This design was run with a modified .lib file in place of the original IHP SG13G2 PDK's. Gate delays, capacitances and power were changed (see the excerpt below), so these are not the results of the original IHP SG13G2. The PDK's .lef, .gds and wire RC files are unchanged.

--- src/rtl/mac_dot_sequencer_if.sv ---
// Bundles the command, scratchpad-read and MAC connections of the dot-product sequencer.
// The sequencer takes the slave modport; the surrounding command/memory/MAC logic takes master.
interface mac_dot_sequencer_if #(
    parameter int ADDR_W = 8,
    parameter int LEN_W  = 8
);
    logic              io_start;
    logic [ADDR_W-1:0] io_base;
    logic [LEN_W-1:0]  io_len;
    logic [15:0]       io_init;
    logic              io_busy;
    logic              io_rd_en;
    logic [ADDR_W-1:0] io_rd_addr;
    logic [15:0]       io_rd_a;
    logic [15:0]       io_rd_b;
    logic [15:0]       io_mac_a;
    logic [15:0]       io_mac_b;
    logic [15:0]       io_mac_c;
    logic [15:0]       io_mac_out;
    logic              io_done;
    logic [15:0]       io_result;

    modport master (
        output io_start, io_base, io_len, io_init,
        output io_rd_a, io_rd_b, io_mac_out,
        input  io_busy, io_rd_en, io_rd_addr,
        input  io_mac_a, io_mac_b, io_mac_c,
        input  io_done, io_result
    );

    modport slave (
        input  io_start, io_base, io_len, io_init,
        input  io_rd_a, io_rd_b, io_mac_out,
        output io_busy, io_rd_en, io_rd_addr,
        output io_mac_a, io_mac_b, io_mac_c,
        output io_done, io_result
    );
endinterface

--- src/rtl/mac_dot_sequencer.sv ---
// Streams two operand vectors from a synchronous-read scratchpad through an external
// combinational MAC, feeding the MAC output back as the addend, and returns the sum.
module mac_dot_sequencer #(
    parameter int ADDR_W = 8,
    parameter int LEN_W  = 8
) (
    input  logic                 clock,
    input  logic                 reset,
    mac_dot_sequencer_if.slave   bus
);

    localparam logic [1:0] ST_IDLE  = 2'd0;
    localparam logic [1:0] ST_RUN   = 2'd1;
    localparam logic [1:0] ST_DRAIN = 2'd2;
    localparam logic [1:0] ST_DONE  = 2'd3;

    logic [1:0]        state_reg;
    logic [1:0]        state_next;
    logic [ADDR_W-1:0] base_reg;
    logic [LEN_W-1:0]  len_reg;
    logic [LEN_W-1:0]  k_reg;
    logic [15:0]       acc_reg;
    logic [15:0]       acc_next;
    logic [15:0]       result_reg;
    logic              valid_reg;
    logic              last_issue;
    logic              rd_en;

    assign rd_en      = (state_reg == ST_RUN);
    assign last_issue = (k_reg == (len_reg - LEN_W'(1)));

    // The MAC output only becomes the new accumulator while read data is valid.
    assign acc_next = valid_reg ? bus.io_mac_out : acc_reg;

    always_comb begin
        state_next = state_reg;
        case (state_reg)
            ST_IDLE: begin
                if (bus.io_start) begin
                    state_next = (bus.io_len == '0) ? ST_DONE : ST_RUN;
                end
            end
            ST_RUN: begin
                if (last_issue) begin
                    state_next = ST_DRAIN;
                end
            end
            ST_DRAIN: state_next = ST_DONE;
            default:  state_next = ST_IDLE;
        endcase
    end

    always_ff @(posedge clock or posedge reset) begin
        if (reset) begin
            state_reg  <= ST_IDLE;
            base_reg   <= '0;
            len_reg    <= '0;
            k_reg      <= '0;
            acc_reg    <= '0;
            result_reg <= '0;
            valid_reg  <= 1'b0;
        end else begin
            state_reg <= state_next;
            valid_reg <= rd_en;
            case (state_reg)
                ST_IDLE: begin
                    if (bus.io_start) begin
                        base_reg <= bus.io_base;
                        len_reg  <= bus.io_len;
                        k_reg    <= '0;
                        acc_reg  <= bus.io_init;
                        // Zero-length runs go straight to DONE with the initial value.
                        if (bus.io_len == '0) begin
                            result_reg <= bus.io_init;
                        end
                    end
                end
                ST_RUN: begin
                    k_reg   <= k_reg + LEN_W'(1);
                    acc_reg <= acc_next;
                end
                ST_DRAIN: begin
                    acc_reg    <= acc_next;
                    result_reg <= acc_next;
                end
                default: ;
            endcase
        end
    end

    // Operands are forced to zero whenever no read data is in flight.
    generate
        for (genvar gi = 0; gi < 16; gi++) begin : g_operand_gate
            assign bus.io_mac_a[gi] = bus.io_rd_a[gi] & valid_reg;
            assign bus.io_mac_b[gi] = bus.io_rd_b[gi] & valid_reg;
        end
    endgenerate

    assign bus.io_mac_c   = acc_reg;
    assign bus.io_busy    = (state_reg != ST_IDLE);
    assign bus.io_rd_en   = rd_en;
    assign bus.io_rd_addr = rd_en ? (base_reg + ADDR_W'(k_reg)) : '0;
    assign bus.io_done    = (state_reg == ST_DONE);
    assign bus.io_result  = result_reg;

endmodule

--- src/flat_wrapper.sv ---
// flat-port wrapper written by rule: the top's interface ports become plain ports
module mac_dot_sequencer_flat 
#(
    parameter int ADDR_W = 8,
    parameter int LEN_W  = 8
)
  (clock, reset, bus_io_start, bus_io_base, bus_io_len, bus_io_init, bus_io_rd_a, bus_io_rd_b, bus_io_mac_out, bus_io_busy, bus_io_rd_en, bus_io_rd_addr, bus_io_mac_a, bus_io_mac_b, bus_io_mac_c, bus_io_done, bus_io_result);
  mac_dot_sequencer_if #(.ADDR_W(ADDR_W), .LEN_W(LEN_W)) bus_i ();
  input  logic clock;
  input  logic reset;
  input wire logic [$bits(bus_i.io_start)-1:0] bus_io_start;
  input wire logic [$bits(bus_i.io_base)-1:0] bus_io_base;
  input wire logic [$bits(bus_i.io_len)-1:0] bus_io_len;
  input wire logic [$bits(bus_i.io_init)-1:0] bus_io_init;
  input wire logic [$bits(bus_i.io_rd_a)-1:0] bus_io_rd_a;
  input wire logic [$bits(bus_i.io_rd_b)-1:0] bus_io_rd_b;
  input wire logic [$bits(bus_i.io_mac_out)-1:0] bus_io_mac_out;
  output wire logic [$bits(bus_i.io_busy)-1:0] bus_io_busy;
  output wire logic [$bits(bus_i.io_rd_en)-1:0] bus_io_rd_en;
  output wire logic [$bits(bus_i.io_rd_addr)-1:0] bus_io_rd_addr;
  output wire logic [$bits(bus_i.io_mac_a)-1:0] bus_io_mac_a;
  output wire logic [$bits(bus_i.io_mac_b)-1:0] bus_io_mac_b;
  output wire logic [$bits(bus_i.io_mac_c)-1:0] bus_io_mac_c;
  output wire logic [$bits(bus_i.io_done)-1:0] bus_io_done;
  output wire logic [$bits(bus_i.io_result)-1:0] bus_io_result;
  assign bus_i.io_start = bus_io_start;
  assign bus_i.io_base = bus_io_base;
  assign bus_i.io_len = bus_io_len;
  assign bus_i.io_init = bus_io_init;
  assign bus_i.io_rd_a = bus_io_rd_a;
  assign bus_i.io_rd_b = bus_io_rd_b;
  assign bus_i.io_mac_out = bus_io_mac_out;
  assign bus_io_busy = bus_i.io_busy;
  assign bus_io_rd_en = bus_i.io_rd_en;
  assign bus_io_rd_addr = bus_i.io_rd_addr;
  assign bus_io_mac_a = bus_i.io_mac_a;
  assign bus_io_mac_b = bus_i.io_mac_b;
  assign bus_io_mac_c = bus_i.io_mac_c;
  assign bus_io_done = bus_i.io_done;
  assign bus_io_result = bus_i.io_result;
  mac_dot_sequencer #(.ADDR_W(ADDR_W), .LEN_W(LEN_W)) u_core (.clock(clock), .reset(reset), .bus(bus_i));
endmodule
--- config.mk ---
export PLATFORM = ihp-sg13g2
export DESIGN_NAME = mac_dot_sequencer_flat
export DESIGN_NICKNAME = d
export VERILOG_FILES = /design/src/rtl/mac_dot_sequencer_if.sv /design/src/rtl/mac_dot_sequencer.sv /design/src/flat_wrapper.sv
export SDC_FILE = /design/constraint.sdc
export NUM_CORES = 1
export LEC_CHECK = 0
export BUFFER_PORTS_ARGS = -buffer_cell sg13g2_buf_2
export CORE_ASPECT_RATIO = 1.5
export CORE_MARGIN = 20
export CORE_UTILIZATION = 50
export CTS_BUF_LIST = sg13g2_buf_16
export DETAILED_ROUTE_END_ITERATION = 7
export GPL_TIMING_DRIVEN = 0
export LIB_FILES = /design/modified/sg13g2_stdcell_typ_1p20V_25C.lib
export PLACE_DENSITY = 0.86
export SYNTH_ARGS = -nofsm -noshare
export SYNTH_HDL_FRONTEND = slang
export SYNTH_SLANG_ARGS = --single-unit
--- constraint.sdc ---
create_clock -name clock -period 2.6 [get_ports clock]
set_input_delay 0.52 -clock clock [delete_from_list [all_inputs] [get_ports clock]]
set_output_delay 0.52 -clock clock [all_outputs]
set_load 0.005 [all_outputs]
--- ihp-sg13g2_excerpts/config.mk ---
# Some lines of ihp-sg13g2/config.mk
# The design's config.mk overrides what is set with ?=.
export DONT_USE_CELLS += \
sg13g2_lgcp_1 \
sg13g2_sighold \
sg13g2_slgcp_1 \
sg13g2_dfrbp_2
export IO_PLACER_V ?= Metal2
export IO_PLACER_H ?= Metal3
export CORE_MARGIN ?= 17.5
export PLACE_DENSITY ?= 0.65
export MIN_ROUTING_LAYER    ?= Metal2
export MAX_ROUTING_LAYER    ?= Metal5
--- ihp-sg13g2_excerpts/tech.lef ---
# Some lines of ihp-sg13g2/lef/sg13g2_tech.lef
LAYER Metal2
  TYPE ROUTING ;
  DIRECTION VERTICAL ;
  PITCH 0.48 ;
  WIDTH 0.20 ;
END Metal2
LAYER Metal3
  TYPE ROUTING ;
  DIRECTION HORIZONTAL ;
  PITCH 0.42 ;
  WIDTH 0.20 ;
END Metal3
LAYER Metal4
  TYPE ROUTING ;
  DIRECTION VERTICAL ;
  PITCH 0.48 ;
  WIDTH 0.20 ;
END Metal4
LAYER Metal5
  TYPE ROUTING ;
  DIRECTION HORIZONTAL ;
  PITCH 0.42 ;
  WIDTH 0.20 ;
END Metal5
# Some lines of ihp-sg13g2/lef/sg13g2_stdcell.lef
SITE CoreSite
  CLASS CORE ;
  SIZE 0.48 BY 3.78 ;
END CoreSite
--- ihp-sg13g2_excerpts/setRC.tcl ---
# Some lines of ihp-sg13g2/setRC.tcl
# Resistance in kohm and capacitance in pF, per um of wire. Final timing uses extracted values instead.
set_layer_rc -layer Metal2 -resistance 2.53519E-03 -capacitance 1.69121E-04
set_layer_rc -layer Metal3 -resistance 1.54329E-03 -capacitance 1.82832E-04
set_layer_rc -layer Metal4 -resistance 6.31424E-04 -capacitance 1.66454E-04
set_layer_rc -layer Metal5 -resistance 6.84051E-04 -capacitance 8.57431E-05
set_wire_rc -signal -resistance 2.07259E-03 -capacitance 1.73072E-04
set_wire_rc -clock -resistance 2.48603E-03 -capacitance 1.44812E-04
--- ihp-sg13g2_excerpts/modified/cells.lib ---
/* modified .lib: these are not the original PDK's values */
/* An excerpt, not the whole library; the values are the modified ones that the flow read. It holds,
   for a selection of cell families, the type with the most total area after synthesis of the first
   run. Some cells of the worst setup path after layout of the first run are included. Some of that
   path's arcs have their delay table, with only the index points near the path's slews and loads.
   Further tables are examples, with their first few index points only. Other cells, attributes and
   tables are omitted. */
/* /design/modified/sg13g2_stdcell_typ_1p20V_25C.lib (modified) */
library (sg13g2_stdcell_typ_1p20V_25C) {
  delay_model : table_lookup;
  capacitive_load_unit (1,pf);
  leakage_power_unit : "1pW";
  time_unit : "1ns";
  voltage_unit : "1V";
  nom_voltage : 1.2;
  power_lut_template (POWER_7x7ds1) {
    variable_1 : input_transition_time;
    variable_2 : total_output_net_capacitance;
  }
  lu_table_template (TIMING_DELAY_7x7ds1) {
    variable_1 : input_net_transition;
    variable_2 : total_output_net_capacitance;
  }
  power_lut_template (passive_POWER_7x1ds1) {
    variable_1 : input_transition_time;
  }
  cell (sg13g2_a21oi_1) {
    area : 9.072;
    cell_leakage_power : 186.598;
    pin (Y) {
      direction : "output";
      function : "!((A1*A2)+B1)";
      timing () {
        related_pin : "A1";
        timing_sense : negative_unate;
        timing_type : combinational;
        cell_fall (TIMING_DELAY_7x7ds1) {
          index_1 ("0.174, 0.3294");
          index_2 ("0.001, 0.0234");
          values ( \
            "0.0946843, 0.232427", \
            "0.122216, 0.29621" \
          );
        }
      }
      internal_power () {
        related_pin : "B1";
        rise_power (POWER_7x7ds1) {
          index_1 ("0.0186, 0.0966");
          index_2 ("0.001, 0.0234");
          values ( \
            "0.00130082, 0.00156036", \
            "0.00126634, 0.00141601" \
          );
        }
      }
    }
    pin (A1) {
      direction : "input";
      capacitance : 0.00340573;
    }
    pin (A2) {
      direction : "input";
      capacitance : 0.00344592;
    }
    pin (B1) {
      direction : "input";
      capacitance : 0.00325247;
    }
  }
  cell (sg13g2_and2_1) {
    area : 9.072;
    cell_leakage_power : 147.243;
    pin (X) {
      direction : "output";
      function : "(A*B)";
      timing () {
        related_pin : "A";
        timing_sense : positive_unate;
        timing_type : combinational;
        cell_rise (TIMING_DELAY_7x7ds1) {
          index_1 ("0.0186, 0.0966, 0.174");
          index_2 ("0.001, 0.0234, 0.039");
          values ( \
            "0.0616567, 0.125626, 0.16627", \
            "0.0915931, 0.156468, 0.197041", \
            "0.111238, 0.176881, 0.217665" \
          );
        }
      }
    }
    pin (A) {
      direction : "input";
      capacitance : 0.00211032;
    }
    pin (B) {
      direction : "input";
      capacitance : 0.00210498;
    }
  }
  cell (sg13g2_buf_1) {
    area : 7.2576;
    cell_leakage_power : 161.063;
    pin (X) {
      direction : "output";
      function : "A";
    }
    pin (A) {
      direction : "input";
      capacitance : 0.00185598;
    }
  }
  cell (sg13g2_buf_16) {
    area : 45.36;
    pin (X) {
      direction : "output";
      function : "A";
      timing () {
        related_pin : "A";
        timing_sense : positive_unate;
        timing_type : combinational;
        cell_rise (TIMING_DELAY_7x7ds1) {
          index_1 ("0.0186, 0.0966");
          index_2 ("0.001, 0.3744");
          values ( \
            "0.0414175, 0.0961571", \
            "0.0692714, 0.124894" \
          );
        }
      }
    }
    pin (A) {
      direction : "input";
      capacitance : 0.0139809;
    }
  }
  cell (sg13g2_dfrbpq_1) {
    area : 48.9888;
    cell_leakage_power : 939.349;
    pin (Q) {
      direction : "output";
      function : "IQ";
      timing () {
        related_pin : "CLK";
        timing_sense : non_unate;
        timing_type : rising_edge;
        cell_rise (TIMING_DELAY_7x7ds1) {
          index_1 ("0.0186, 0.0966");
          index_2 ("0.001, 0.0234, 0.039");
          values ( \
            "0.193827, 0.274729, 0.328441", \
            "0.240415, 0.32203, 0.375886" \
          );
        }
      }
    }
    pin (CLK) {
      direction : "input";
      capacitance : 0.00232653;
      internal_power () {
        rise_power (passive_POWER_7x1ds1) {
          index_1 ("0.0186, 0.0966");
          values ( \
            "0.00706995, 0.00682272" \
          );
        }
      }
    }
    pin (D) {
      direction : "input";
      capacitance : 0.00119248;
    }
    pin (RESET_B) {
      direction : "input";
      capacitance : 0.00427279;
    }
    ff (IQ,IQN) {
      clear : "RESET_B'";
      clocked_on : "CLK";
      next_state : "D";
    }
  }
  cell (sg13g2_inv_1) {
    area : 5.4432;
    cell_leakage_power : 83.7943;
    pin (Y) {
      direction : "output";
      function : "!(A)";
      timing () {
        related_pin : "A";
        timing_sense : negative_unate;
        timing_type : combinational;
        cell_rise (TIMING_DELAY_7x7ds1) {
          index_1 ("0.0186, 0.0966, 0.174");
          index_2 ("0.001, 0.0234");
          values ( \
            "0.0180969, 0.0747093", \
            "0.0350534, 0.112094", \
            "0.0435242, 0.141706" \
          );
        }
      }
    }
    pin (A) {
      direction : "input";
      capacitance : 0.00229396;
    }
  }
  cell (sg13g2_mux2_1) {
    area : 18.144;
    cell_leakage_power : 416.313;
    pin (X) {
      direction : "output";
      function : "(!S*A0)+(S*A1)";
      timing () {
        related_pin : "A0";
        timing_sense : positive_unate;
        timing_type : combinational;
        cell_rise (TIMING_DELAY_7x7ds1) {
          index_1 ("0.0186, 0.0966");
          index_2 ("0.001, 0.0234, 0.039");
          values ( \
            "0.0902045, 0.170837, 0.221519", \
            "0.130753, 0.211765, 0.262558" \
          );
        }
      }
      internal_power () {
        related_pin : "S";
        rise_power (POWER_7x7ds1) {
          index_1 ("0.0186, 0.0966");
          index_2 ("0.001, 0.0234, 0.039");
          values ( \
            "0.00635374, 0.00662016, 0.00663941", \
            "0.0062898, 0.00654271, 0.00658359" \
          );
        }
      }
    }
    pin (A0) {
      direction : "input";
      capacitance : 0.00214102;
    }
    pin (A1) {
      direction : "input";
      capacitance : 0.00222115;
    }
    pin (S) {
      direction : "input";
      capacitance : 0.00388874;
    }
  }
  cell (sg13g2_nand2_1) {
    area : 7.2576;
    cell_leakage_power : 80.4331;
    pin (Y) {
      direction : "output";
      function : "!(A*B)";
      timing () {
        related_pin : "A";
        timing_sense : negative_unate;
        timing_type : combinational;
        cell_rise (TIMING_DELAY_7x7ds1) {
          index_1 ("0.0186, 0.0966, 0.174");
          index_2 ("0.001, 0.0234");
          values ( \
            "0.025217, 0.0964149", \
            "0.0485132, 0.143759", \
            "0.060139, 0.181272" \
          );
        }
      }
    }
    pin (A) {
      direction : "input";
      capacitance : 0.00253962;
    }
    pin (B) {
      direction : "input";
      capacitance : 0.00262075;
    }
  }
  cell (sg13g2_nor2_1) {
    area : 7.2576;
    cell_leakage_power : 111.117;
    pin (Y) {
      direction : "output";
      function : "!(A+B)";
      timing () {
        related_pin : "A";
        timing_sense : negative_unate;
        timing_type : combinational;
        cell_rise (TIMING_DELAY_7x7ds1) {
          index_1 ("0.0186, 0.0966");
          index_2 ("0.001, 0.0234");
          values ( \
            "0.0549517, 0.226521", \
            "0.0859499, 0.267292" \
          );
        }
      }
    }
    pin (A) {
      direction : "input";
      capacitance : 0.00288865;
    }
    pin (B) {
      direction : "input";
      capacitance : 0.00277311;
    }
  }
  cell (sg13g2_o21ai_1) {
    area : 9.072;
    cell_leakage_power : 220.354;
    pin (Y) {
      direction : "output";
      function : "!((A1+A2)*B1)";
      timing () {
        related_pin : "A2";
        timing_sense : negative_unate;
        timing_type : combinational;
        cell_rise (TIMING_DELAY_7x7ds1) {
          index_1 ("0.0186, 0.0966");
          index_2 ("0.001, 0.0234, 0.039");
          values ( \
            "0.0608232, 0.225019, 0.336685", \
            "0.0914133, 0.262072, 0.374105" \
          );
        }
      }
    }
    pin (A1) {
      direction : "input";
      capacitance : 0.00259609;
    }
    pin (A2) {
      direction : "input";
      capacitance : 0.00257226;
    }
    pin (B1) {
      direction : "input";
      capacitance : 0.00247142;
    }
  }
  cell (sg13g2_or4_1) {
    area : 14.5152;
    cell_leakage_power : 210.985;
    pin (X) {
      direction : "output";
      function : "(A+B+C+D)";
      timing () {
        related_pin : "A";
        timing_sense : positive_unate;
        timing_type : combinational;
        cell_rise (TIMING_DELAY_7x7ds1) {
          index_1 ("0.0186, 0.0966, 0.174");
          index_2 ("0.001, 0.0234, 0.039");
          values ( \
            "0.048636, 0.0987775, 0.130591", \
            "0.0796536, 0.129685, 0.161509", \
            "0.101087, 0.152008, 0.183716" \
          );
        }
      }
    }
    pin (A) {
      direction : "input";
      capacitance : 0.00266549;
    }
    pin (B) {
      direction : "input";
      capacitance : 0.00257206;
    }
    pin (C) {
      direction : "input";
      capacitance : 0.00253832;
    }
    pin (D) {
      direction : "input";
      capacitance : 0.00245376;
    }
  }
  cell (sg13g2_xnor2_1) {
    area : 14.5152;
    cell_leakage_power : 264.883;
    pin (Y) {
      direction : "output";
      function : "!(A^B)";
      timing () {
        related_pin : "A";
        timing_sense : non_unate;
        timing_type : combinational;
        cell_rise (TIMING_DELAY_7x7ds1) {
          index_1 ("0.0186, 0.0966, 0.174");
          index_2 ("0.001, 0.0234, 0.039");
          values ( \
            "0.0543961, 0.186415, 0.276347", \
            "0.0819378, 0.218583, 0.308879", \
            "0.0990472, 0.246367, 0.337443" \
          );
        }
      }
    }
    pin (A) {
      direction : "input";
      capacitance : 0.0047223;
    }
    pin (B) {
      direction : "input";
      capacitance : 0.00427418;
    }
  }
}
(results with the modified .lib)
# --- After elaboration in Yosys (flattened, before gate mapping) ---
# Cells that the tools add are included.
totals:
  out_inout_bits: 75
  input_bits: 83
  wordCells: 74
  reg_bits: 59
  latchBits: 0
  romBits: 0
  memories: 0
  ramBits: 0
classes:
  magnitude_cmp: 0
  n_bitwise: 32
  multipliers: 0
  n_reduce_logical: 12
  div_mod_pow: 0
  n_mux: 13
  add_sub_neg: 3
  n_eq_ne: 7
  shifts: 0
ops:
  columns: ["op", "count"]
  rows:
  - ["16-bit 2-to-1 mux", 4]
  - ["16-bit one-hot mux with 2 select lines", 2]
  - ["1-bit AND", 32]
  - ["8-bit 2-to-1 mux", 2]
  - ["8-bit one-hot mux with 2 select lines", 1]
  - ["8-bit by 1-bit adder with 8-bit output, second input constant", 1]
  - ["8-bit adder", 1]
  - ["8-bit == test", 1]
  - ["8-bit logical NOT", 1]
  - ["2-bit AND reduction", 4]
  - ["2-bit nonzero test", 4]
  - ["8-bit by 1-bit subtractor with 8-bit output, second input constant", 1]
  - ["2-bit 2-to-1 mux", 3]
  - ["2-bit one-hot mux with 3 select lines", 1]
  - ["2-bit == test, second input constant", 2]
  - ["2-bit by 1-bit != test with 1-bit output, second input constant", 2]
  - ["3-bit AND reduction", 1]
  - ["2-bit by 1-bit == test with 1-bit output, second input constant", 1]
  - ["2-bit logical NOT", 1]
  - ["2-bit != test, second input constant", 1]
  - ["2-bit OR reduction", 1]

# --- Depth between registers and ports, before layout ---
# Gate-level depths: netlist of the first run.
logic_depth:
  depth_word: 4
  ltp_mapped: 8
  depth_no_buf: 6

# --- Least setup slack after synthesis of the first run ---
# OpenSTA, ideal clock, no wires.
synth_timing:
  kind: "reg2out"
  start: "register u_core.k_reg[0]"
  end: "output bus_io_rd_addr[5]"
  required_time_ns: 2.080
  arrival_time_ns: 1.086
  n_path_buf: 1
  stages_incl_launch_ff: 8
  slack_ns: 0.994
  cell_sequence: "dfrbpq_1 -> buf_16 -> a22oi_1 -> o21ai_1 -> a21oi_1 -> a21o_2 -> a221oi_1 -> o21ai_1"
synth_between:
  elab_chain_cells: 2
synth_lines:
  columns: ["item", "line_no", "source"]
  rows:
  - ["start, declared", "mac_dot_sequencer.sv:21", "logic [LEN_W-1:0] k_reg;"]
  - ["start signal, assigned", "mac_dot_sequencer.sv:79", "k_reg <= k_reg + LEN_W'(1);"]
  - ["8-bit adder", "mac_dot_sequencer.sv:102", "assign bus.io_rd_addr = rd_en ? (base_reg + ADDR_W'(k_reg)) : '0;"]
  - ["8-bit 2-to-1 mux", "mac_dot_sequencer.sv:102", null]
  - ["end, declared", "flat_wrapper.sv:20", "output wire logic [$bits(bus_i.io_rd_addr)-1:0] bus_io_rd_addr;"]
# Every way passes these cells.

# --- Worst setup path in the final report of the first run ---
# Same ends and word-level chain as after synthesis.

# --- The excerpt's cells in the synthesized netlist of the first run ---
synth_cells_by_type:
  columns: ["cell", "count", "total_area_um2"]
  rows:
  - ["dfrbpq_1", 59, 2890.3]
  - ["mux2_1", 49, 889.1]
  - ["a21oi_1", 40, 362.9]
  - ["and2_1", 37, 335.7]
  - ["nor2_1", 35, 254.0]
  - ["xnor2_1", 17, 246.8]
  - ["o21ai_1", 26, 235.9]
  - ["nand2_1", 26, 188.7]
  - ["buf_1", 21, 152.4]
  - ["inv_1", 14, 76.2]
  - ["buf_16", 1, 45.4]
  - ["or4_1", 3, 43.5]
  - ["types not in the excerpt (21)", 88, 1041.1]
  - ["total", 416, 6761.9]

# --- Worst setup path after layout of the first run, arc by arc ---
# Extracted parasitics: loads include the wires, and delays are computed at the effective capacitance, not at the whole load.
layout_path_start:
  kind: "reg2out"
  launch_clock_arrival_ns: 0.1329
layout_path_arcs:
  columns: ["cell", "arc", "edges", "input_wire_delay_ns", "in_slew_ns", "load_cap_pF", "arc_delay_ns"]
  rows:
  - ["dfrbpq_1", "CLK->Q", "rise->rise", 0.0000, 0.0146, 0.0157, 0.2443]
  - ["buf_16", "A->X", "rise->rise", 0.0002, 0.0891, 0.0145, 0.0686]
  - ["buf_1", "A->X", "rise->rise", 0.0000, 0.0156, 0.0387, 0.1157]
  - ["a22oi_1", "A2->Y", "rise->fall", 0.0002, 0.1204, 0.0070, 0.1232]
  - ["o21ai_1", "A2->Y", "fall->rise", 0.0000, 0.0872, 0.0209, 0.2388]
  - ["a21oi_1", "A1->Y", "rise->fall", 0.0002, 0.2446, 0.0047, 0.1329]
  - ["a21o_2", "B1->X", "fall->fall", 0.0000, 0.0912, 0.0233, 0.2017]
  - ["a221oi_1", "B2->Y", "fall->rise", 0.0005, 0.0656, 0.0054, 0.1788]
  - ["o21ai_1", "A2->Y", "rise->fall", 0.0000, 0.1474, 0.0048, 0.0942]
  - ["buf_2", "A->X", "fall->fall", 0.0000, 0.0575, 0.0079, 0.0655]
layout_path_end:
  arrival_time_ns: 1.5979
  required_time_ns: 2.0800
  slack_ns: 0.4821

(results with the modified .lib)
==> run summary, run 1 <==
The maximum clock frequency is 472 MHz, and the pin count of the biggest net entering global routing is 17. STA classifies the critical path startpoint as a flop. Hold timing on the final database bottoms out at a slack of 0.382 ns.

Reg-to-reg startpoint: u_core.k_reg[2]. Between clock sinks in the finished design, the worst skew comes to 0.00444 ns. Once detail routing completed, the nets flagged for antenna violations numbered 0. The number of endpoints failing setup at the final stage was 0. Headroom to the max-slew limit came out at 89.7%. After detailed routing, the Metal4 layer carries 1030 um of wire. Combinational logic burns 46.0% of the power. Along the worst path, the maximum fanout reaches 8. STA classifies the critical path endpoint as an output pin.

The number of hold-slack violations in the final timing report was 0. The tool flagged a number of max-cap violations equal to 0. The wire-length estimate of the detail-placed layout is 15000 um.

The register area share after synthesis is 42.7%, and the first-pass GRT wire length is 27000 um. Source of the worst hold timing path: u_core.bus.io_result[10]. The number of hold buffers added after CTS was 0. The maximum level of the CTS H-tree is 4, and the clock insertion delay at the later pin of the skew report is 0.14 ns. The tools report the maximum VDD drop as 2.76 mV. The gate count after technology mapping came out at 416.

Cell internal power was estimated by the tool at 2.34 mW. The checks that failed: max-fanout violations. For this design, the sink count on the clock tree is 59. For the total area of sequential cells, the log shows 0.00289 mm^2. Detailed-routing iteration count for the pre-antenna-repair pass: 4.

The run finished, with violations left. The post-route cell area is 0.00924 mm^2, and the number of register bits inferred by synthesis is 59. The shortest clock period the worst path allows after layout was 2.12 ns. Summed over all cells, the static leakage comes to 475 nW. At the end of the flow the core is filled with cells to 71.8%. The die is 135 um wide. Leaving out fill and tap cells, the most frequent cells in the layout are 161 x sg13g2_buf_2, 59 x sg13g2_dfrbpq_1, 56 x sg13g2_buf_1, 49 x sg13g2_mux2_1, 40 x sg13g2_a21oi_1. After detailed routing, the number of remaining DRC violations is 0. 158 I/O pins were placed. After clock tree synthesis, the clock-pin slew on the worst setup and hold paths is 0.01 ns. The number of antenna violations at the first check in global routing is 0. After floorplanning, the core was sized to cover 0.0129 mm^2. The starting density of the core was 52.6%; the synthesis warning total was 1. TritonCTS built the clock tree.

For the via total after detailed routing, the log shows 3695. Of the available clock period, the critical path in the final layout requires 81.5%. Tracing the worst setup path back leads to its startpoint at u_core.k_reg[0].

In this run the cell area measured after placement is 0.00843 mm^2. The highest signal layer in the routed design was Metal4. Dividing total power by cell area gives a power density of 411 mW/mm^2.

The run gives 1.60 ns as the signal arrival time at the worst endpoint. Gates resized during post-CTS repair numbered 0. Global routing consumed, over all layers together, 10.1% of the routing resources.

Setup slack on the worst reg-to-reg path comes out at 1.12 ns. The max-fanout violation count is 1, and the remaining global-route overflow is 0. The final total negative setup slack was 0 ns.

The diode insertion count for antenna repair is 0. In this run the deepest clock path goes through 2 buffers. The mean instance size in the synthesized netlist was 16.3 um^2. The path type of the worst setup path is reg2out. The fraction of power consumed by the clock network was 20.9%; the net count of the mapped netlist was 499.

The flow inserted 0 tap cells. The detailed router put a total of 9600 um of wire on Metal2. The count of final max-slew check failures was 0; the slew of the pin with the lowest slew margin was 0.258 ns.

Sequential cells account for 33.1% of the total power. The logs give 33 for the count of distinct cell types in the synthesized netlist and 3698 for the number of global-route vias before repair. Average wire per standard cell: 29.2 um. The number of buffers inserted by port buffering is 157, and the required time at the worst-slack endpoint is 2.08 ns. For the weighted congestion reported at the end of routability-driven placement, the log shows 0.533.

The run gives 0.0246 mm^2 as the die area. In the routed layout, each cell is associated on average with a via count of 5.87. The number of fillers in the final layout is 581. The post-synthesis to final-layout area growth was 36.6%.

The die is 182 um tall. The library cell used most frequently in the layout, excluding fill and tap cells, is sg13g2_buf_2. Most used flip-flop cell after synthesis: sg13g2_dfrbpq_1. The share of layout cells above drive strength 1 was 31.7%; the reported net switching power was 1.46 mW. The tightest min-delay check is of the reg2reg type. In this run the cell area of the synthesized design comes to 0.00676 mm^2. Clock tree synthesis selected as its root buffer the cell sg13g2_buf_16. The final routed wirelength across all metal layers came out at 18400 um. Setup repair after global routing left no endpoint under its margin. The number of buffers added by the clock tree synthesis step came out at 17.

In this run switching power makes up 38.5% of total power. The number of post-CTS setup repair buffers is 0. The floorplan has 36 rows. In the final layout, the multi-input gates occupy 0.00340 mm^2. The net count reported at finish came out at 710.

The routed design uses 7790 um of Metal3 wire. The first-iteration detailed-routing DRC count is 257, and the instance count after placement with tap cells included is 606. For this run, the number of standard cells in the final layout without fillers is 630.
-- critical path, cell delays in order, from the launching register on --
cell and delay (ns):
sg13g2_dfrbpq_1 0.24, sg13g2_buf_16 0.07, sg13g2_buf_1 0.12, sg13g2_a22oi_1 0.12, sg13g2_o21ai_1 0.24, sg13g2_a21oi_1 0.13
sg13g2_a21o_2 0.20, sg13g2_a221oi_1 0.18, sg13g2_o21ai_1 0.09, sg13g2_buf_2 0.07
-- power by group through the flow --
stage	Combinational (mW)	Clock (mW)	Sequential, mW
after global placement	1.60	0	1.24
after global routing	1.95	0.841	1.29
after CTS	1.75	0.807	1.26
after detailed placement	1.72	0	1.26
after floorplan	1.10	0	1.22
final	1.75	0.794	1.26
-- layout make-up --
type,count,area share [%]
flip-flops and latches,59,31.3
multi-input cells,307,36.8
inverters,15,0.903
clock inverters,5,0.295
clock buffers,17,8.35
plain buffers,35,4.24
repair buffers,192,18.2
-- per-stage QoR --
step,power (mW),setup slack (ns)
after floorplan,2.32,0.994
after global placement,2.85,0.618
after detailed placement,2.98,0.590
after CTS,3.81,0.489
after global routing,4.08,0.391
final,3.80,0.482
-- synthesized netlist by cell type (all sizes together) (4+ instances only) --
master | count | share of area (%)
mux2 | 49 | 13
a21o | 4 | 0.78
a22oi | 9 | 1.4
nand3 | 7 | 0.94
nand2b | 5 | 0.67
nand2 | 27 | 3.0
o21ai | 26 | 3.5
dfrbpq | 59 | 43
buf | 35 | 5.8
nor3 | 6 | 1.0
xor2 | 4 | 0.86
nor4 | 6 | 1.8
xnor2 | 17 | 3.6
a21oi | 40 | 5.4
nor2 | 37 | 4.1
and2 | 37 | 5.0
nor2b | 20 | 2.7
inv | 15 | 1.2
-- cells by family (layout without fill, tap and decap cells) --
group	count (synthesis)	count (layout)	synth area share (%)
DFF	59	59	42.7
xor gates and xnor gates	21	21	4.51
and+or+nand+nor	156	156	21.1
AOI/OAI and AO/OA	81	81	11.5
muxes	49	49	13.1
buffers and inverters	50	264	7.03
-- path summary, 6_finish.rpt --
| path | end | depth (start not counted) |
|---|---|---|
| setup reg to reg | u_core.state_reg[1] | 8 |
| hold reg to reg | u_core.bus.io_result[10] | 1 |
| hold / removal | u_core.bus.io_result[10] | 1 |
| setup / recovery | bus_io_rd_addr[5] | 9 |
| max in group asynchronous | u_core.len_reg[7] | 5 |
| min in group asynchronous | u_core.bus.io_result[4] | 3 |
-- metal layers --
layer   GRT usage [%]  up-vias
Metal4              0        0
Metal1              -     1891
Metal3           14.6      158
Metal5              0        -
Metal2           27.1     1646
No activity file was read; power rests on OpenSTA's default activity.
==> inputs of run 2 (changes only) <==
==> constraint.sdc (replaced) <==
create_clock -name clock -period 2 [get_ports clock]
set_input_delay 0.4 -clock clock [delete_from_list [all_inputs] [get_ports clock]]
set_output_delay 0.4 -clock clock [all_outputs]
set_load 0.005 [all_outputs]
(results with the modified .lib)
==> run 2 against run 1 <==
Net effect:
- the run still ends with max-fanout violations unresolved
- worst hold slack about the same
- cell count increased by 0.32%
- via count increased by 0.92%
- clock-buffer cell count unchanged
- wire length increased by 0.26%
- critical path depth increased by 1
- flip-flop and latch count unchanged
- sequential share of layout area decreased by 0.061 points
- highest routed layer unchanged
==> run summary, run 2 (synthesis gave the netlist of run 1 again) <==
The cell area after placement was 0.00843 mm^2 (unchanged); the first-iteration detailed-routing DRC count was 286 (+11%). For the number of tapcells, the log shows 0 (unchanged). Number of sinks handled by clock tree synthesis: 59 (unchanged). The remaining global-route overflow came out at 0 (unchanged). Pin count of the biggest net entering global routing: 17 (unchanged).

The Metal3 demand-to-capacity share in global routing is 14.6% (unchanged). Clock skew after layout: 0.00435 ns (-0.0000870 ns). Leaving out fill and tap cells, the most frequent cells in the layout are 163 x sg13g2_buf_2, 59 x sg13g2_dfrbpq_1, 56 x sg13g2_buf_1, 49 x sg13g2_mux2_1, 40 x sg13g2_a21oi_1.

Kind of end point of the critical path: an output pin. The weighted congestion reported at the end of routability-driven placement was 0.533 (unchanged). The number of antenna violations at the first check in global routing came out at 0 (unchanged). In this run the worst hold path is classified as reg2reg.

The signal on the critical path passes through buf_8 -> buf_1 -> a22oi_1 -> o21ai_1 -> buf_2 -> a21oi_1 -> a21o_2 -> a221oi_1 -> o21ai_1 -> buf_2. The logs give 526 MHz for the maximum clock frequency and 0.00926 mm^2 (+0.20%) for the post-route cell area. The diode insertion count for antenna repair was 0 (unchanged). Detailed-routing iteration count for the pre-antenna-repair pass: 4 (unchanged). The final total negative setup slack came out at 0 ns (unchanged). TritonCTS built the clock tree. The Metal4 usage was 0% (unchanged); the global-route usage over all layers was 10.1% (unchanged). The first-pass GRT wire length came out at 27000 um (unchanged).

The tools report the die area as 0.0246 mm^2 (unchanged). The number of buffers inserted by port buffering was 157 (unchanged). The critical path is of the reg2out type. The tools report the net count reported at finish as 712 (+0.28%). The run gives 1 (unchanged) as the max-fanout violation count.

The starting density of the core was 52.6% (unchanged); the die outline height was 182 um (unchanged). The worst setup slack before clock tree synthesis was 0.110 ns (-0.480 ns). The maximum level of the CTS H-tree was 4 (unchanged). Compared with the post-synthesis result, the final layout area differs by 36.9%.

The layer flagged by global routing as most heavily used is Metal2. The flow ran to the end, but the final reports show violations. Total power per unit cell area: 535 mW/mm^2 (+30%). The clock tree buffer depth is 2 (unchanged).

The sum of net half-perimeters after detailed placement came out at 15000 um (unchanged). The via density per instance is 5.90 (+0.60%), and the final instance count without filler cells is 632 (+0.32%). Number of design rule violations left after detail routing: 0 (unchanged). The run gives 27.1% (unchanged) as the Metal2 layer usage reported by global route. The logs give 0 (unchanged) for the remaining number of nets flagged by the antenna check after routing and 0.14 ns (about the same) for the clock insertion delay at the later pin of the skew report. The worst slew margin relative to its limit is 90.3% (+0.65 points), and the share of layout cells above drive strength 1 is 32.0% (+0.22 points). The logs give 0 (unchanged) for the number of endpoints failing setup at the final stage and 3729 (+0.92%) for the via total after detailed routing. The average wire per standard cell works out to 29.2 um (about the same). The critical path's slowest cell is sg13g2_dfrbpq_1. The tools report the I/O pin count as 158 (unchanged). The logs give 474 nW (-0.41%) for the static leakage power and 6.19 mV (+120%) for the maximum VDD drop. The final hold slack came out at 0.382 ns (-0.00000300 ns). The core outline area was 0.0129 mm^2 (unchanged). The final routed wirelength across all metal layers came out at 18500 um (+0.26%).

Clock tree synthesis selected as its root buffer the cell sg13g2_buf_16. Dividing the final minimum period by the clock period gives 95.0%. The run gives 0 (unchanged) as the reported max-cap violation count. Startpoint kind of the worst setup timing path: a flop. The shortest clock period the worst path allows after layout came out at 1.90 ns. The signal arrival time at the worst endpoint is 1.50 ns (-0.10 ns). The library cell used most frequently in the layout, excluding fill and tap cells, is sg13g2_buf_2.

The die extent in x is 135 um (unchanged), and the instance count after placement with tap cells included is 606 (unchanged). The final reports fail on max-fanout violations. For the number of core rows, the log shows 36 (unchanged). Maximum fanout along the worst path: 8 (unchanged). The slew of the pin with the lowest slew margin was 0.242 ns (-0.0162 ns). The clock transition at the registers of the reported paths was 0.02 ns (about the same). The logs give 0.100 ns (-0.382 ns) for the minimum setup slack in the final design and 0 (unchanged) for the count of final max-slew check failures.

The delay of the slowest cell on the worst path is 0.22 ns (-0.02 ns), and the number of global-route vias before repair is 3698 (unchanged). Number of hold-slack violations in the final timing report: 0 (unchanged). The number of buffers added by the clock tree synthesis step was 17 (unchanged); the required time at the worst-slack endpoint was 1.60 ns (-0.48 ns).
run 2: critical path: cells and delay by family, from the launching register on:
family                 cells  cell delay, ns
AO/OA/AOI/OAI              6            0.80
buffers and inverters      4            0.35
flip-flops                 1            0.22
run 2: final cells by class:
class,count,area [um^2]
Timing Repair Buffer,194,1700
Clock buffer,17,771
Buffer,35,392
Inverter,15,83.5
Multi-Input combinational cell,307,3400
Fill cell,581,3610
Sequential cell,59,2890
Clock inverter,5,27.2
run 2: where the power goes:
part	switching, mW	internal, mW
clock network	0.388	0.644
registers	0.192	1.44
logic	1.33	0.955
total	1.91	3.04
run 2: metrics by stage:
stage,power (mW),util [%]
3_5_place_dp,3.88,65.5
6_report,4.95,71.9
5_1_grt,5.32,71.9
4_1_cts,4.96,71.7
3_3_place_gp,3.70,63.6
2_1_floorplan,3.02,-
run 2: path summary, 6_finish.rpt:
check,start,endpoint,slack [ns],cells past startpoint
hold / removal,u_core.bus.io_result[10],u_core.bus.io_result[10],0.38,1
max in group asynchronous,reset,u_core.len_reg[7],0.97,5
hold reg to reg,u_core.bus.io_result[10],u_core.bus.io_result[10],0.38,1
setup reg to reg,u_core.k_reg[2],u_core.state_reg[1],0.52,8
min in group asynchronous,reset,u_core.bus.io_result[4],0.64,3
setup / recovery,u_core.k_reg[1],bus_io_rd_addr[5],0.10,10
run 2: per-layer routing:
metal,up-vias,routed length [um]
Metal1,1890,-
Metal2,1695,9790
Metal3,144,7800
Metal4,0,872
Metal5,-,0
run 2: repair_timing:
item | 4_1_cts | 5_1_grt
resized for setup | 0 | 1
hold buffers | 0 | 0
endpoints found under the setup margin | 0 | 4
setup buffers | 0 | 2
==> inputs of run 3 (changes only) <==
--- a/config.mk
+++ b/config.mk
@@ -5,6 +5,7 @@
 export SDC_FILE = /design/constraint.sdc
 export NUM_CORES = 1
 export LEC_CHECK = 0
+export ABC_AREA = 1
 export BUFFER_PORTS_ARGS = -buffer_cell sg13g2_buf_2
 export CORE_ASPECT_RATIO = 1.5
 export CORE_MARGIN = 20
(results with the modified .lib)
==> run 3 against run 2 <==
Net effect:
- synthesized cell count grew 14%
- largest cell class is now sequential cells
- critical path type unchanged
- non-clock buffer count decreased by 14
- worst hold slack worse by 0.045 ns
- the run still ends with max-fanout violations unresolved
- largest power group unchanged
==> run summary, run 3 <==
The flow ran to the end, but the final reports show violations. The final reports fail on max-fanout violations. The average wire per standard cell was 26.1 um (-11%).

The tools report the cell-internal power as 2.87 mW (-5.7%). The path type of the worst setup path is reg2out. The kind of end point of the critical path was an output pin. For the number of endpoints failing setup at the final stage, the log shows 0 (unchanged).

The tools report the count of final max-slew check failures as 0 (unchanged). Setup repair after global routing left no endpoint under its margin. Fraction of power consumed by the clock network: 21.2% (+0.3 points). The mean instance size in the synthesized netlist is 13.7 um^2 (-16%). Clock transition at the registers of the reported paths: 0.02 ns (about the same).

The die extent in x was 133 um (-1.6%); the net switching fraction of the power was 41.3% (+2.7 points). The maximum fanout along the worst path is 5 (-3). The signal arrival time at the worst endpoint was 1.42 ns (-0.08 ns); the required time at the worst-slack endpoint was 1.60 ns (about the same).

The number of fillers in the final layout was 625 (+7.6%). STA classifies the critical path startpoint as a flop. The pin count of the biggest net entering global routing is 17 (unchanged). The maximum clock frequency was 548 MHz (+4.2%). The number of buffers inserted by port buffering was 157 (unchanged).

The tools report the final routed wirelength across all metal layers as 17900 um (-3.2%). The tools report the weighted congestion reported at the end of routability-driven placement as 0.660 (+24%). The total area of sequential cells came out at 0.00289 mm^2 (about the same).

The reported net switching power was 2.02 mW (+5.6%); the post-synthesis to final-layout area growth was 38.1%. The logs give 765 (+7.4%) for the net count reported at finish and 0 (unchanged) for the remaining number of nets flagged by the antenna check after routing. The share of layout cells above drive strength 1 works out to 29.2% (-2.8 points). The logs give 464 nW (-2.0%) for the static leakage power and 0 (unchanged) for the remaining global-route overflow. Leaving out fill and tap cells, the most frequent cell in the layout is sg13g2_buf_2. The logs give 0.0101 ns (+0.00572 ns) for the clock skew after layout and 35.1% (+2.1 points) for the sequential fraction of design power. The maximum VDD drop came out at 10.7 mV (+73%). Yosys instantiated no cell more often than sg13g2_nand2_1. Most used flip-flop cell after synthesis: sg13g2_dfrbpq_1. Yosys attributes the largest share of cell area to sg13g2_dfrbpq_1 45%, sg13g2_nand2_1 12%, sg13g2_o21ai_1 10%, sg13g2_inv_1 6.3%, sg13g2_mux2_1 2.8%. The total power per unit cell area came out at 548 mW/mm^2 (+2.3%). The worst slew margin relative to its limit is 83.6% (-6.7 points).

The logs give 4.89 mW (-1.3%) for the sum of internal, switching and leakage power and 2 (unchanged) for the clock tree buffer depth. Synthesis warning total: 1 (unchanged). By count the netlist is led by 111 x sg13g2_nand2_1, 75 x sg13g2_inv_1, 71 x sg13g2_o21ai_1. The number of global-route vias before repair came out at 3725 (+0.73%). Die area: 0.0238 mm^2 (-3.3%). The number of sinks handled by clock tree synthesis was 59 (unchanged). The share of the synthesized area in the top cell type is 44.7% (+2.0 points), and the via density per instance is 5.62 (-4.7%).

The sum of net half-perimeters after detailed placement was 14700 um (-1.9%). The register area share after synthesis is 44.7% (+2.0 points), and the count of distinct cell types in the synthesized netlist is 28 (-15%). Class of the tightest hold or removal check: reg2reg. The shortest clock period the worst path allows after layout came out at 1.82 ns (-0.0767 ns).

The number of design rule violations left after detail routing came out at 0 (unchanged). The I/O pin count is 158 (unchanged). For the wire length on Metal3, the log shows 7480 um (-4.1%).

The final total negative setup slack came out at 0 ns (unchanged). The net count of the mapped netlist came out at 556 (+11%). The combinational power share was 43.8% (-2.3 points). The number of buffers added by the clock tree synthesis step came out at 17 (unchanged). The gate count after technology mapping came out at 473 (+14%).

The first-pass GRT wire length is 26100 um (-3.1%). The number of core rows was 36 (unchanged); the number of hold-slack violations in the final timing report was 0 (unchanged). The tools report the reported max-cap violation count as 0 (unchanged).

The tools report the maximum level of the CTS H-tree as 4 (unchanged). The detailed-routing iteration count for the pre-antenna-repair pass is 4 (unchanged), and the number of antenna violations at the first check in global routing is 0 (unchanged). The slew of the pin with the lowest slew margin came out at 0.411 ns (+0.169 ns). The starting density of the core was 51.3% (-1.3 points); the diode insertion count for antenna repair was 0 (unchanged). The wire length on Metal4 is 1030 um (+18%), and the cell area after synthesis is 0.00646 mm^2 (-4.5%).

TritonCTS built the clock tree. The routed length on Metal2 came out at 9370 um (-4.3%). The die outline height came out at 179 um (-1.8%). For the max-fanout violation count, the log shows 1 (unchanged). The final hold slack was 0.337 ns (-0.0447 ns); the number of register bits inferred by synthesis was 59 (unchanged).

Post-synthesis cell type with the largest combined area: sg13g2_dfrbpq_1. The count of hold buffers inserted by post-cts repair was 0 (unchanged). The global-route usage over all layers came out at 10.3% (+0.28 points).

The first-iteration detailed-routing DRC count is 320 (+12%). The top cell types in the final layout, fill and taps aside, are 158 x sg13g2_buf_2, 111 x sg13g2_nand2_1, 80 x sg13g2_inv_1, 71 x sg13g2_o21ai_1, 58 x sg13g2_dfrbpq_1. The via total after detailed routing was 3850 (+3.2%); the multi-input gate area in the final layout was 0.00285 mm^2 (-16%). The number of tapcells was 0 (unchanged). CTS placed an instance of sg13g2_buf_16 at the clock tree root. The core outline area is 0.0126 mm^2 (-2.0%). The portion of the clock cycle consumed by the worst path in the final layout is 91.2% (-3.8 points). The run gives 0.14 ns (about the same) as the clock insertion delay at the later pin of the skew report.
run 3: worst paths after layout:
check                                         start                  endpoint  slack (ns)  depth (start not counted)
setup / recovery                    u_core.k_reg[0]         bus_io_rd_addr[7]        0.18                         15
hold / removal             u_core.bus.io_result[14]  u_core.bus.io_result[14]        0.34                          2
setup reg to reg                u_core.state_reg[0]    u_core.bus.io_mac_c[3]        0.52                          9
hold reg to reg            u_core.bus.io_result[14]  u_core.bus.io_result[14]        0.34                          2
max in group asynchronous                     reset  u_core.bus.io_result[10]        1.03                          5
min in group asynchronous                     reset   u_core.bus.io_result[5]        0.55                          3
run 3: cell type report:
| type | instances | area share [%] |
|---|---|---|
| Sequential cell | 59 | 32.4 |
| Inverter | 81 | 5.47 |
| Timing Repair Buffer | 190 | 18.6 |
| Buffer | 25 | 2.58 |
| Multi-Input combinational cell | 308 | 32.0 |
| Clock inverter | 5 | 0.305 |
| Clock buffer | 17 | 8.64 |
run 3: power groups by stage:
| stage | sequential (mW) | combinational, mW | clock, mW |
|---|---|---|---|
| after floorplan | 1.69 | 1.22 | 0 |
| after global placement | 1.70 | 1.92 | 0 |
| after detailed placement | 1.71 | 2.11 | 0 |
| after CTS | 1.72 | 2.13 | 1.05 |
| after global routing | 1.75 | 2.42 | 1.10 |
| final | 1.71 | 2.14 | 1.04 |
run 3: metal layers:
layer,part of all wire (%),vias up,track usage (%)
Metal1,-,1968,-
Metal2,52,1732,27.9
Metal3,42,150,14.9
Metal4,5.8,0,0.406
Metal5,0,-,0
run 3: what timing repair did:
action                                 4_1_cts  5_1_grt
gates resized for setup                      0        1
setup endpoints to repair                    0        1
setup buffers                                0        1
endpoints found under the hold margin        0        0
run 3: kinds of logic (layout without fill, tap and decap cells):
group           after synthesis  in the layout  share of synthesized area [%]
flops                        59             59                           44.7
mux                          10             10                           2.81
simple gates                174            174                           21.8
xor+xnor                     18             18                           4.04
compound gates              106            106                           15.5
buf+inv                     106            318                           11.1
run 3: per-stage QoR:
| stage | instance area [um^2] | instances | util, % | setup WS, ns |
|---|---|---|---|---|
| after floorplan | 6460 | 473 | - | 0.515 |
| after global placement | 7890 | 630 | 62.6 | 0.132 |
| after detailed placement | 8100 | 660 | 64.3 | 0.279 |
| after CTS | 8900 | 682 | 70.6 | 0.115 |
| after global routing | 8930 | 685 | 70.8 | 0.0224 |
| final | 8930 | 685 | 70.8 | 0.177 |
run 3: critical path, stage by stage (launching register included):
cell	delay, ns
sg13g2_dfrbpq_2	0.25
sg13g2_nand2_2	0.10
sg13g2_inv_1	0.05
sg13g2_a21oi_2	0.08
sg13g2_nand2_2	0.05
sg13g2_nand3_1	0.11
sg13g2_nand2_2	0.06
sg13g2_nand2_1	0.08
sg13g2_nand2_2	0.07
sg13g2_nand2_2	0.07
sg13g2_nand2_1	0.06
sg13g2_nand2_2	0.07
sg13g2_nand3_1	0.05
sg13g2_nand2_1	0.06
sg13g2_nor2_1	0.07
sg13g2_buf_2	0.06
